[config.mk]
export PLATFORM = ihp-sg13g2
export DESIGN_NAME = fetch_ctrl
export DESIGN_NICKNAME = d
export VERILOG_FILES = /design/src/rtl/fetch_ctrl.sv
export SDC_FILE = /design/constraint.sdc
export NUM_CORES = 1
export LEC_CHECK = 0
export ABC_AREA = 1
export BUFFER_PORTS_ARGS = -buffer_cell sg13g2_buf_4
export CORE_MARGIN = 24
export CORE_UTILIZATION = 46
export CTS_BUF_LIST = sg13g2_buf_16
export DETAILED_ROUTE_END_ITERATION = 16
export PLACE_DENSITY = 0.69
export SKIP_CTS_REPAIR_TIMING = 1
export SLEW_MARGIN = 30
export SYNTH_ARGS = -nofsm -noshare
export SYNTH_HDL_FRONTEND = slang
export SYNTH_SLANG_ARGS = --single-unit
[constraint.sdc]
create_clock -name clk -period 7 [get_ports clk]
set_clock_uncertainty 0.05 [all_clocks]
set_input_delay 1.75 -clock clk [delete_from_list [all_inputs] [get_ports clk]]
set_output_delay 1.75 -clock clk [all_outputs]
set_load 0.01 [all_outputs]
[src/rtl/fetch_ctrl.sv]
// Fetch-stage sequencer: owns the fetch PC, runs held req/ack transactions to imem,
// absorbs decode stalls with a 1-entry skid and squashes stale responses on redirect.
// Optional FETCH_PERF_EN adds saturating bubble/drop counters.
module fetch_ctrl #(
  parameter int                    DATA_WIDTH = 32,
  parameter logic [DATA_WIDTH-1:0] RESET_PC   = {DATA_WIDTH{1'b0}},
  parameter logic [DATA_WIDTH-1:0] NOP_INSTR  = DATA_WIDTH'(32'h0000_0013)
) (
  input  logic                  clk,
  input  logic                  rst,
  input  logic                  stallF,
  input  logic                  redirectE,
  input  logic [DATA_WIDTH-1:0] redirect_pcE,
  output logic                  mem_req,
  output logic [DATA_WIDTH-1:0] mem_addr,
  input  logic                  mem_ack,
  input  logic [DATA_WIDTH-1:0] mem_rdata,
  output logic [DATA_WIDTH-1:0] instrF,
  output logic [DATA_WIDTH-1:0] pcF,
  output logic [DATA_WIDTH-1:0] pc_plus4F,
  output logic                  validF
`ifdef FETCH_PERF_EN
  ,
  output logic [31:0]           perf_bubbles,
  output logic [31:0]           perf_drops
`endif
);

  localparam logic [DATA_WIDTH-1:0] PC_INC = DATA_WIDTH'(32'd4);

  typedef enum logic [1:0] {
    S_IDLE = 2'd0,
    S_REQ  = 2'd1,
    S_SKID = 2'd2,
    S_DROP = 2'd3
  } state_t;

  state_t                r_state,      w_state_nxt;
  logic [DATA_WIDTH-1:0] r_fetch_pc,   w_fetch_pc_nxt;
  logic                  r_mem_req,    w_mem_req_nxt;
  logic [DATA_WIDTH-1:0] r_mem_addr,   w_mem_addr_nxt;
  logic                  r_validF,     w_validF_nxt;
  logic [DATA_WIDTH-1:0] r_instrF,     w_instrF_nxt;
  logic [DATA_WIDTH-1:0] r_pcF,        w_pcF_nxt;
  logic [DATA_WIDTH-1:0] r_pc_plus4F,  w_pc_plus4F_nxt;
  logic [DATA_WIDTH-1:0] r_skid_instr, w_skid_instr_nxt;
  logic [DATA_WIDTH-1:0] r_skid_pc,    w_skid_pc_nxt;
  logic                  w_f_accept;

  assign w_f_accept = !r_validF || !stallF;

  // State and datapath registers
  always_ff @(posedge clk or negedge rst) begin
    if (!rst) begin
      r_state      <= S_IDLE;
      r_fetch_pc   <= RESET_PC;
      r_mem_req    <= 1'b0;
      r_mem_addr   <= RESET_PC;
      r_validF     <= 1'b0;
      r_instrF     <= NOP_INSTR;
      r_pcF        <= RESET_PC;
      r_pc_plus4F  <= RESET_PC + PC_INC;
      r_skid_instr <= NOP_INSTR;
      r_skid_pc    <= RESET_PC;
    end else begin
      r_state      <= w_state_nxt;
      r_fetch_pc   <= w_fetch_pc_nxt;
      r_mem_req    <= w_mem_req_nxt;
      r_mem_addr   <= w_mem_addr_nxt;
      r_validF     <= w_validF_nxt;
      r_instrF     <= w_instrF_nxt;
      r_pcF        <= w_pcF_nxt;
      r_pc_plus4F  <= w_pc_plus4F_nxt;
      r_skid_instr <= w_skid_instr_nxt;
      r_skid_pc    <= w_skid_pc_nxt;
    end
  end

  // Next-state and next-output logic
  always_comb begin
    w_state_nxt      = r_state;
    w_fetch_pc_nxt   = r_fetch_pc;
    w_mem_req_nxt    = r_mem_req;
    w_mem_addr_nxt   = r_mem_addr;
    w_validF_nxt     = r_validF;
    w_instrF_nxt     = r_instrF;
    w_pcF_nxt        = r_pcF;
    w_pc_plus4F_nxt  = r_pc_plus4F;
    w_skid_instr_nxt = r_skid_instr;
    w_skid_pc_nxt    = r_skid_pc;

    if (redirectE) begin
      w_validF_nxt   = 1'b0;
      w_instrF_nxt   = NOP_INSTR;
      w_fetch_pc_nxt = redirect_pcE;
      // An unacked request must stay on its old address; its response is thrown away in DROP
      if (r_mem_req && !mem_ack) begin
        w_state_nxt = S_DROP;
      end else begin
        w_state_nxt    = S_REQ;
        w_mem_req_nxt  = 1'b1;
        w_mem_addr_nxt = redirect_pcE;
      end
    end else begin
      if (w_f_accept) begin
        w_validF_nxt = 1'b0;
        w_instrF_nxt = NOP_INSTR;
      end else begin
        w_validF_nxt = r_validF;
      end

      case (r_state)
        S_IDLE: begin
          w_state_nxt    = S_REQ;
          w_mem_req_nxt  = 1'b1;
          w_mem_addr_nxt = r_fetch_pc;
        end
        S_REQ: begin
          if (mem_ack) begin
            w_fetch_pc_nxt = r_mem_addr + PC_INC;
            if (w_f_accept) begin
              w_validF_nxt    = 1'b1;
              w_instrF_nxt    = mem_rdata;
              w_pcF_nxt       = r_mem_addr;
              w_pc_plus4F_nxt = r_mem_addr + PC_INC;
              w_mem_addr_nxt  = r_mem_addr + PC_INC;
            end else begin
              w_skid_instr_nxt = mem_rdata;
              w_skid_pc_nxt    = r_mem_addr;
              w_mem_req_nxt    = 1'b0;
              w_state_nxt      = S_SKID;
            end
          end else begin
            w_state_nxt = S_REQ;
          end
        end
        S_SKID: begin
          if (w_f_accept) begin
            w_validF_nxt    = 1'b1;
            w_instrF_nxt    = r_skid_instr;
            w_pcF_nxt       = r_skid_pc;
            w_pc_plus4F_nxt = r_skid_pc + PC_INC;
            w_state_nxt     = S_REQ;
            w_mem_req_nxt   = 1'b1;
            w_mem_addr_nxt  = r_fetch_pc;
          end else begin
            w_state_nxt = S_SKID;
          end
        end
        S_DROP: begin
          if (mem_ack) begin
            w_state_nxt    = S_REQ;
            w_mem_req_nxt  = 1'b1;
            w_mem_addr_nxt = r_fetch_pc;
          end else begin
            w_state_nxt = S_DROP;
          end
        end
        default: begin
          w_state_nxt    = S_IDLE;
          w_mem_req_nxt  = 1'b0;
          w_mem_addr_nxt = r_fetch_pc;
        end
      endcase
    end
  end

  assign mem_req   = r_mem_req;
  assign mem_addr  = r_mem_addr;
  assign instrF    = r_instrF;
  assign pcF       = r_pcF;
  assign pc_plus4F = r_pc_plus4F;
  assign validF    = r_validF;

`ifdef FETCH_PERF_EN
  logic        w_drop_ack;
  logic [31:0] r_perf_bubbles;
  logic [31:0] r_perf_drops;

  // A response is discarded when it lands in DROP or together with a redirect
  assign w_drop_ack = r_mem_req && mem_ack && (redirectE || (r_state == S_DROP));

  // Saturating bubble and dropped-response counters
  always_ff @(posedge clk or negedge rst) begin
    if (!rst) begin
      r_perf_bubbles <= 32'd0;
      r_perf_drops   <= 32'd0;
    end else begin
      if (!r_validF && (r_perf_bubbles != 32'hFFFF_FFFF)) begin
        r_perf_bubbles <= r_perf_bubbles + 32'd1;
      end
      if (w_drop_ack && (r_perf_drops != 32'hFFFF_FFFF)) begin
        r_perf_drops <= r_perf_drops + 32'd1;
      end
    end
  end

  assign perf_bubbles = r_perf_bubbles;
  assign perf_drops   = r_perf_drops;
`endif

endmodule

==> results.md, run 1 <==
- Commonest non-fill, non-tap cell in the layout: dfrbpq_1
- Die X-Extent: 253 um
- Initial antenna violation count: 0
- Clk buf depth: 3
- Routed wire length: 45100 um
- Core area: 41100 um2
- Post-Synthesis Cells: 1199
- Flops & latches, synth: 226
- Complex-gate fraction of the synthesized area: 20.4%
- GRT overflow: 0
- Ratio of cells with drive above 1 in the final layout: 17.1%
- Seq/Total Area, Yosys: 57.2%
- Worst slew pin tran: 0.516 ns
- CP Class: in -> reg
- Area of the multi-input gates: 6980 um2
- CTS tree: done
- Relative slew slack: 79.4%
- Vias: 9571
- Xor/xnor share of the synthesized area: 1.80%
- Reg area: 11100 um2
- Post-synth top area cell: dfrbpq_1
- Final setup viols: 0
- CP Capture Type: flop
- Status: complete, no violations
- Pwr/cell area: 171 nW/um2
- GPL Wtd Cong: 0.545
- Pin count of the biggest net entering global routing: 9
- Ys Warns: 1
- Gr usage total: 9.13%
- Max-fanout violation count: 0
- Period utilisation layout: 48.9%
- Synth Net Count: 1268
- Synth Area per Inst: 16.1 um2
- Area delta synth->final: 27.1%
- CP arrival: 3.50 ns
- RSZ-0062 raised after global routing: false
- Reg clk slew, reported paths: 0.02 ns
- Pre-antenna DRT Iters: 5
- Yosys cell types: 28
- Largest family of logic cells by synthesized area: compound AO/OA/AOI/OAI gates
- FP Rows: 53
- Synth area leaders: dfrbpq_1 (57%), o21ai_1 (9.3%), nand2_1 (6.7%)
- PortBufs: 198
- Diodes inserted: 0
- Final Hold Fails: 0
- Wire length per cell: 30.0 um
- Max Freq: 292 MHz
- Synthesized area: 19400 um2
- Setup tns final: 0 ns
- Commonest cells after routing, fill and taps aside: dfrbpq_1 (226), o21ai_1 (198), buf_4 (198), nand2_1 (178), buf_1 (143)
- Vias in the first global route: 9892
- Mux cell area share after synthesis: 0.0937%
- Peak VDD IR: 0.00360 V
- CP required: 7.08 ns
- CTS Root Cell: buf_16
- Max Slew Vio Count: 0
- Worst-skew pair later-pin latency: 0.25 ns
- Synth top area share: 57.2%
- Iter 0 DRT Violations: 499
- TritonCTS Buffers: 38
- Initial Util: 47.2%
- Fin crit period: 3.43 ns
- Final #Nets: 1572
- Hold/Removal Path Class: reg -> reg
- Tapcells: 0
- Global-route wire length before repair: 69100 um
- Post-DRT Antenna Nets: 0
- Startpoint types: primary input
- Maxcap violations: 0
- DRC Markers: 0
- Die H: 253 um
- Crit path max fanout: 8
- Simple-Gate Fraction of Synth Area: 13.8%
- Post-DP HPWL: 35900 um
- Leakage: 1200 nW
- CTS Sinks: 226
- H-tree depth: 3
- Die area: 64100 um2
- Via density: 6.36
- IO Count: 199
- FILL cells: 2154
- Worst hold slack: 0.238 ns
- Tot Pwr: 4.20 mW
[cell usage after synthesis, drive strengths merged]
cell type    n
dfrbpq     226
o21ai      198
nand2      182
inv        136
a22oi       89
a21oi       86
nor2        80
buf         77
nor3        31
a221oi      25
xnor2       23
nand3       22
nand4        6
and2         5
nand2b       5
a21o         2
nor2b        2
mux2         1
nand3b       1
or2          1
xor2         1
[worst paths after layout]
path                                  startpoint               end  slack [ns]  cells past startpoint
min in group asynchronous                    rst            pcF[3]        1.65                      1
max in group asynchronous                    rst     pc_plus4F[20]        3.77                      7
worst min register to register  r_skid_instr[19]  r_skid_instr[19]        0.24                      2
worst max-delay path                     mem_ack           pcF[21]        3.57                     13
worst max register to register       mem_addr[2]    r_fetch_pc[29]        3.61                     16
worst min-delay path            r_skid_instr[19]  r_skid_instr[19]        0.24                      2
[sequential cells by signal, summed over array words and instances, names as in the netlist]
name,cells
r_skid_instr,32
validF,1
instrF,32
r_fetch_pc,32
pc_plus4F,30
pcF,32
mem_req,1
mem_addr,32
r_state,2
r_skid_pc,32
[cell type report]
class	count	area share (%)
clock buffers	42	7.74
multi-input cells	760	28.4
flip-flops and latches	226	45.0
repair buffers	341	15.9
inverters	136	3.02
[stage by stage]
stage,setup WS [ns],utilization [%],std cells,area [um2]
after floorplan,4.00,-,1199,19400
after global placement,3.45,55.3,1463,22700
after detailed placement,3.34,55.3,1463,22700
after CTS,3.59,59.9,1505,24600
after global routing,3.28,59.9,1505,24600
final,3.57,59.9,1505,24600
[power breakdown]
part / total [mW] / internal, mW / switching [mW]
registers: 2.28 / 2.13 / 0.148
clock network: 1.27 / 0.872 / 0.398
logic: 0.649 / 0.308 / 0.341
total: 4.20 / 3.31 / 0.886
[layer usage]
layer   routed length [um]  vias to the layer above  track usage, %
Metal2               23000                     4491            22.1
Metal4                1200                        0               0
Metal5                   0                        -               0
Metal3               20900                      196            15.1
Metal1                   -                     4884               -
[logic make-up after synthesis]
| family | after synthesis |
|---|---|
| multiplexers | 1 |
| AND/OR/NAND/NOR | 335 |
| AO/OA/AOI/OAI | 400 |
| flip-flops | 226 |
| buffers and inverters | 213 |
| XOR/XNOR | 24 |
[critical path: stages]
cell	delay (ns)
buf_4	0.06
inv_1	0.09
nor2_1	0.13
inv_1	0.06
nand2_1	0.04
nand2_1	0.10
nor2_1	0.33
buf_1	0.24
buf_1	0.18
buf_1	0.21
buf_1	0.19
nor2_1	0.06
a21oi_1	0.06
No activity file was read; power rests on OpenSTA's default activity.
==> run 2, diff against run 1 <==
- PLACE_DENSITY: 0.69 -> 0.72
- clock period: 7 -> 2.8 ns (I/O delays scaled with it)
==> results.md, run 2 (same netlist as run 1, synthesis figures left out) <==
- Clk buf depth: 3 (unchanged)
- FP Rows: 53 (unchanged)
- Vias: 9852 (was 9571)
- TritonCTS Buffers: 38 (unchanged)
- CP Launch Point: mem_addr[3] (was mem_ack)
- PortBufs: 198 (unchanged)
- Peak VDD IR: 0.00699 V (was 0.00360 V)
- Post-Layout Cell Count: 1556 (was 1505)
- Vias in the first global route: 10100 (was 9892)
- Worst slew pin tran: 0.426 ns (was 0.516 ns)
- Fin area: 25100 um2 (was 24600 um2)
- Internal Power: 8.30 mW (was 3.31 mW)
- Startpoint types: flop (was primary input)
- Switching Share: 21.2% (was 21.1%)
- Max Freq: 375 MHz
- Reg area: 11100 um2 (about the same)
- Switching power: 2.23 mW (was 886 uW)
- GRT overflow: 0 (unchanged)
- Maxcap violations: 0 (unchanged)
- Post-DP HPWL: 35900 um (about the same)
- IO Count: 199 (unchanged)
- FILL cells: 2104 (was 2154)
- Crit path max fanout: 4 (was 8)
- Tot Pwr: 10.5 mW (was 4.20 mW)
- CP Capture Type: flop (unchanged)
- Initial antenna violation count: 0 (unchanged)
- Die X-Extent: 253 um (unchanged)
- Post-DP Area: 22900 um2 (was 22700 um2)
- Post-DRT Antenna Nets: 0 (unchanged)
- Die area: 64100 um2 (unchanged)
- Pre-antenna DRT Iters: 5 (unchanged)
- R2r endpoint: r_fetch_pc[29] (unchanged)
- Area of the multi-input gates: 7010 um2 (was 6980 um2)
- Leakage: 1180 nW (was 1200 nW)
- Core area: 41100 um2 (unchanged)
- Flop pwr share: 54.0% (was 54.3%)
- Area delta synth->final: 29.5% (was 27.1%)
- Die H: 253 um (unchanged)
- Reg clk slew, reported paths: 0.02 ns (about the same)
- GPL Wtd Cong: 0.541 (was 0.545)
- Clock share of power: 30.1% (was 30.3%)
- Cells after DPL: 1481 (was 1463)
- RSZ-0062 raised after global routing: true (was false)
- Commonest cells after routing, fill and taps aside: dfrbpq_1 (224), buf_4 (202), o21ai_1 (198), buf_1 (178), nand2_1 (175) (was dfrbpq_1 (226), o21ai_1 (198), buf_4 (198), nand2_1 (178), buf_1 (143))
- Ratio of cells with drive above 1 in the final layout: 18.3% (was 17.1%)
- Reg2Reg Setup Slack: 0.14 ns (was 3.61 ns)
- Capture point of the critical path: r_fetch_pc[29] (was pcF[21])
- Diodes inserted: 0 (unchanged)
- Wire length per cell: 29.5 um (was 30.0 um)
- Core Util, Final: 61.0% (was 59.9%)
- Iter 0 DRT Violations: 483 (was 499)
- Routed wire length: 45800 um (was 45100 um)
- Final #Nets: 1623 (was 1572)
- Setup tns final: 0 ns (unchanged)
- Period utilisation layout: 95.1%
- Max-fanout violation count: 0 (unchanged)
- DRC Markers: 0 (unchanged)
- H-tree depth: 3 (unchanged)
- CP Class: reg -> reg (was in -> reg)
- Hold/Removal Path Class: reg -> reg (unchanged)
- Global-route wire length before repair: 70400 um (was 69100 um)
- Fin crit period: 2.66 ns
- Status: complete, no violations (unchanged)
- Worst hold slack: 0.238 ns (about the same)
- CP arrival: 2.74 ns (was 3.50 ns)
- Final setup viols: 0 (unchanged)
- Max Slew Vio Count: 0 (unchanged)
- Commonest non-fill, non-tap cell in the layout: dfrbpq_1 (unchanged)
- Worst Reg-to-Reg Cells: 19 (was 16)
- CTS Sinks: 226 (unchanged)
- Final WS setup: 0.136 ns (was 3.57 ns)
- Gr usage total: 9.27% (was 9.13%)
- Pin count of the biggest net entering global routing: 9 (unchanged)
- CTS tree: done (unchanged)
- Initial Util: 47.2% (unchanged)
- Final Hold Fails: 0 (unchanged)
- Pwr/cell area: 420 nW/um2 (was 171 nW/um2)
- CTS Root Cell: buf_16 (unchanged)
- Worst-skew pair later-pin latency: 0.25 ns (about the same)
- Via density: 6.33 (was 6.36)
- CP required: 2.87 ns (was 7.08 ns)
- R2r startpoint: mem_addr[3] (was mem_addr[2])
- Pre-CTS setup slack: -0.128 ns (was 3.34 ns)
- Combinational fraction of design power: 15.8% (was 15.5%)
- Tapcells: 0 (unchanged)
- Relative slew slack: 83.0% (was 79.4%)
[run 2: cell count changes in the layout (fill, tap and decap cells not counted), moves of 3 or more]
cell,before,now
buf_1,143,178
buf_2,0,12
nand2_2,4,7
buf_4,198,202
nand2_1,178,175
[run 2: power by group through the flow]
stage | clock network (mW) | registers (mW) | logic, mW
final | 3.17 | 5.69 | 1.67
after global routing | 3.32 | 5.76 | 1.86
after CTS | 3.19 | 5.69 | 1.67
after detailed placement | 0 | 5.71 | 1.66
after global placement | 0 | 5.70 | 1.63
after floorplan | 0 | 5.68 | 0.723
[run 2: worst min path at each step]
stage | startpoint | cells after the start | to | slack (ns)
5_1_grt | r_skid_instr[11] | 2 | r_skid_instr[11] | 0.25
6_report | r_skid_instr[29] | 2 | r_skid_instr[29] | 0.24
3_3_place_gp | r_skid_instr[3] | 2 | r_skid_instr[3] | 0.23
2_1_floorplan | r_skid_instr[0] | 2 | r_skid_instr[0] | 0.22
4_1_cts | r_skid_instr[14] | 2 | r_skid_instr[14] | 0.24
3_5_place_dp | r_skid_instr[7] | 2 | r_skid_instr[7] | 0.23
[run 2: cell type report]
cell class,count,area share (%)
inverters,136,2.97
repair buffers,392,17.3
multi-input cells,760,28.0
flip-flops and latches,226,44.2
clock buffers,42,7.60
[run 2: layer usage]
layer | global-route usage, % | vias up | routed length, um
Metal5 | 0 | - | 21
Metal4 | 0.127 | 2 | 1330
Metal3 | 15.6 | 222 | 21600
Metal2 | 22.0 | 4638 | 22900
Metal1 | - | 4990 | -
[run 2: worst max-delay path, cell delays in order, from the launching register on]
cell	delay (ns)
dfrbpq_1	0.22
nand2_2	0.10
nor3_2	0.11
nand4_1	0.12
buf_2	0.11
nor3_2	0.10
nand4_1	0.18
nor3_2	0.15
nand4_1	0.14
buf_2	0.12
nor3_2	0.13
nand3_1	0.14
nor3_2	0.16
nand3_1	0.12
buf_4	0.11
nor2_2	0.08
nand2_2	0.09
xnor2_1	0.14
nand2_2	0.07
o21ai_1	0.09
==> run 3, diff against run 2 <==
--- a/config.mk
+++ b/config.mk
@@ -6,5 +6,4 @@
 export NUM_CORES = 1
 export LEC_CHECK = 0
-export ABC_AREA = 1
 export BUFFER_PORTS_ARGS = -buffer_cell sg13g2_buf_4
 export CORE_MARGIN = 24
@@ -12,5 +11,5 @@
 export CTS_BUF_LIST = sg13g2_buf_16
 export DETAILED_ROUTE_END_ITERATION = 16
-export PLACE_DENSITY = 0.72
+export PLACE_DENSITY = 0.71
 export SKIP_CTS_REPAIR_TIMING = 1
 export SLEW_MARGIN = 30
==> constraint.sdc (replaced) <==
create_clock -name clk -period 2.8 [get_ports clk]
set_clock_uncertainty 0.05 [all_clocks]
set_input_delay 0.56 -clock clk [delete_from_list [all_inputs] [get_ports clk]]
set_output_delay 0.56 -clock clk [all_outputs]
set_load 0.01 [all_outputs]
==> results.md, run 3 <==
- Status: complete, no violations (unchanged)
- Final Hold Fails: 0 (unchanged)
- Diodes inserted: 0 (unchanged)
- Die H: 266 um (was 253 um)
- Uppermost layer routed: Metal5 (unchanged)
- Pwr/cell area: 390 nW/um2 (was 420 nW/um2)
- Vias in the first global route: 10600 (was 10100)
- Post-Layout Cell Count: 1568 (was 1556)
- H-tree depth: 3 (unchanged)
- Die area: 70600 um2 (was 64100 um2)
- Commonest non-fill, non-tap cell in the layout: dfrbpq_1 (unchanged)
- Yosys cell types: 31 (was 28)
- R2r startpoint: r_state[0] (was mem_addr[3])
- GRT overflow: 0 (unchanged)
- Mux cell area share after synthesis: 7.90% (was 0.0937%)
- RSZ-0062 raised after global routing: false (was true)
- Metal4 WL: 2200 um (was 1330 um)
- Fin crit period: 2.20 ns (was 2.66 ns)
- Worst slew pin tran: 0.536 ns (was 0.426 ns)
- Flops & latches, synth: 226 (unchanged)
- Post-synth top area cell: dfrbpq_1 (unchanged)
- Ratio of cells with drive above 1 in the final layout: 16.5% (was 18.3%)
- Xor/xnor share of the synthesized area: 2.66% (was 1.80%)
- Via density: 6.78 (was 6.33)
- Post-Synthesis Cells: 1298 (was 1199)
- Pre-antenna DRT Iters: 4 (was 5)
- PortBufs: 198 (unchanged)
- Iter 0 DRT Violations: 815 (was 483)
- Area delta synth->final: 22.2% (was 29.5%)
- Post-DRT Antenna Nets: 0 (unchanged)
- Routed wire length: 53500 um (was 45800 um)
- Tapcells: 0 (unchanged)
- Synth Net Count: 1367 (was 1268)
- Hold/Removal Path Class: reg -> reg (unchanged)
- Vias: 10600 (was 9852)
- Hold Path Cell Cnt: 2 (unchanged)
- Synth area leaders: dfrbpq_1 (51%), mux2_1 (7.9%), o21ai_1 (6.0%) (was dfrbpq_1 (57%), o21ai_1 (9.3%), nand2_1 (6.7%))
- Synthesized area: 21800 um2 (was 19400 um2)
- Gr usage total: 9.81% (was 9.27%)
- CP arrival: 2.28 ns (was 2.74 ns)
- Post-synth top flop: dfrbpq_1 (unchanged)
- Ys Warns: 1 (unchanged)
- Largest family of logic cells by synthesized area: compound AO/OA/AOI/OAI gates (unchanged)
- Clk buf depth: 3 (unchanged)
- Relative slew slack: 78.6% (was 83.0%)
- CP required: 2.88 ns (was 2.87 ns)
- CP Class: reg -> reg (unchanged)
- Max-fanout violation count: 0 (unchanged)
- Hold EP: pc_plus4F[11] (was r_skid_instr[29])
- CTS tree: done (unchanged)
- DR WL Metal3: 24700 um (was 21600 um)
- Cells after DPL: 1526 (was 1481)
- Final #Nets: 1635 (was 1623)
- Final setup viols: 0 (unchanged)
- Crit path max fanout: 8 (was 4)
- Synth top area share: 50.8% (was 57.2%)
- Initial Util: 47.4% (was 47.2%)
- Peak VDD IR: 0.00600 V (was 0.00699 V)
- Synth Area per Inst: 16.8 um2 (was 16.1 um2)
- Complex-gate fraction of the synthesized area: 15.7% (was 20.4%)
- Core area: 46000 um2 (was 41100 um2)
- Wire length per cell: 34.1 um (was 29.5 um)
- DRC Markers: 0 (unchanged)
- Worst Reg-to-Reg Cells: 8 (was 19)
- IO Count: 199 (unchanged)
- Pin count of the biggest net entering global routing: 9 (unchanged)
- Reg clk slew, reported paths: 0.03 ns (was 0.02 ns)
- Startpoint types: flop (unchanged)
- Die X-Extent: 266 um (was 253 um)
- Initial antenna violation count: 0 (unchanged)
- GPL Wtd Cong: 0.532 (was 0.541)
- Setup tns final: 0 ns (unchanged)
- Global-route wire length before repair: 79500 um (was 70400 um)
- Worst-skew pair later-pin latency: 0.26 ns (was 0.25 ns)
- Hold Path Origin: pc_plus4F[11] (was r_skid_instr[29])
- Maxcap violations: 0 (unchanged)
- FILL cells: 2416 (was 2104)
- Reg2Reg Setup Slack: 0.60 ns (was 0.14 ns)
- Commonest cells after routing, fill and taps aside: dfrbpq_1 (226), buf_4 (199), buf_1 (159), o21ai_1 (144), nor2_1 (102) (was dfrbpq_1 (224), buf_4 (202), o21ai_1 (198), buf_1 (178), nand2_1 (175))
- Period utilisation layout: 78.7% (was 95.1%)
- Max Slew Vio Count: 0 (unchanged)
- CTS Root Cell: buf_16 (unchanged)
- Post-DP HPWL: 42300 um (was 35900 um)
- FP Rows: 56 (was 53)
- CP Capture Type: flop (unchanged)
- Seq/Total Area, Yosys: 50.8% (was 57.2%)
- TritonCTS Buffers: 38 (unchanged)
- Leakage: 1400 nW (was 1180 nW)
- R2r endpoint: pc_plus4F[23] (was r_fetch_pc[29])
- Top-count cell post-synth: dfrbpq_1 (unchanged)
- CTS Sinks: 226 (unchanged)
- Simple-Gate Fraction of Synth Area: 15.6% (was 13.8%)
- Post-synth top cells: dfrbpq_1 (226), o21ai_1 (144), buf_1 (111) (was dfrbpq_1 (226), o21ai_1 (198), nand2_1 (178))
- Metal2 WL: 26500 um (was 22900 um)
- Max Freq: 454 MHz (was 375 MHz)
- CP Launch Point: r_state[0] (was mem_addr[3])
## run 3: cell types whose count changed in the layout (fill, tap and decap cells not counted), sizes merged, moves of 25 or more
cell / delta
nand2: -97
nand4: +25
inv: -69
mux2: +94
nor4: +30
a22oi: -26
o21ai: -54
## run 3: how the worst max path moves through the flow
stage / end / slack, ns / cells after the start
floorplan: mem_addr[23] / 1.15 / 8
global placement: pc_plus4F[23] / 0.58 / 7
detailed placement: pc_plus4F[23] / 0.55 / 7
CTS: pc_plus4F[23] / 0.62 / 8
global route: pc_plus4F[23] / 0.43 / 8
finish: pc_plus4F[23] / 0.60 / 8
## run 3: logic make-up (layout without fill, tap and decap cells)
kind of cell | Yosys count | after routing
and+or+nand+nor | 384 | 384
buffers and inverters | 211 | 481
xor gates and xnor gates | 40 | 40
DFF | 226 | 226
AOI/OAI and AO/OA | 342 | 342
muxes | 95 | 95
## run 3: worst max-delay path, stage by stage (launching register included)
cell and delay [ns]:
dfrbpq_1 0.24, buf_1 0.18, nand2b_1 0.22, nor2_1 0.33
o21ai_1 0.38, buf_1 0.22, buf_1 0.18, a221oi_1 0.19
o21ai_1 0.08
## run 3: per-stage QoR
step	total power, mW	hold slack (ns)	area (um2)	setup WS, ns	util, %
finish	10.4	0.231	26600	0.596	57.9
global route	10.7	0.247	26600	0.426	57.9
CTS	10.4	0.235	26600	0.621	57.9
detailed placement	7.21	0.228	24700	0.549	53.8
global placement	7.18	0.225	24700	0.583	53.8
floorplan	6.34	0.213	21800	1.15	-
## run 3: where the power goes
group / internal, mW / switching [mW] / total, mW
Clock: 2.18 / 1.02 / 3.20
Sequential: 5.21 / 0.392 / 5.60
Combinational: 0.814 / 0.766 / 1.58
## run 3: cell type report
cell class	count	area, um2	area share (%)
timing repair buffer	372	4170	15.6
sequential	226	11100	41.5
clock buffer	42	1910	7.15
multi-input combinational	861	9140	34.3
inverter	67	365	1.37
## run 3: routing by layer
layer	up-vias	GRT usage [%]
Metal5	-	0
Metal4	6	0.0862
Metal3	349	16.1
Metal2	5002	23.9
Metal1	5270	-
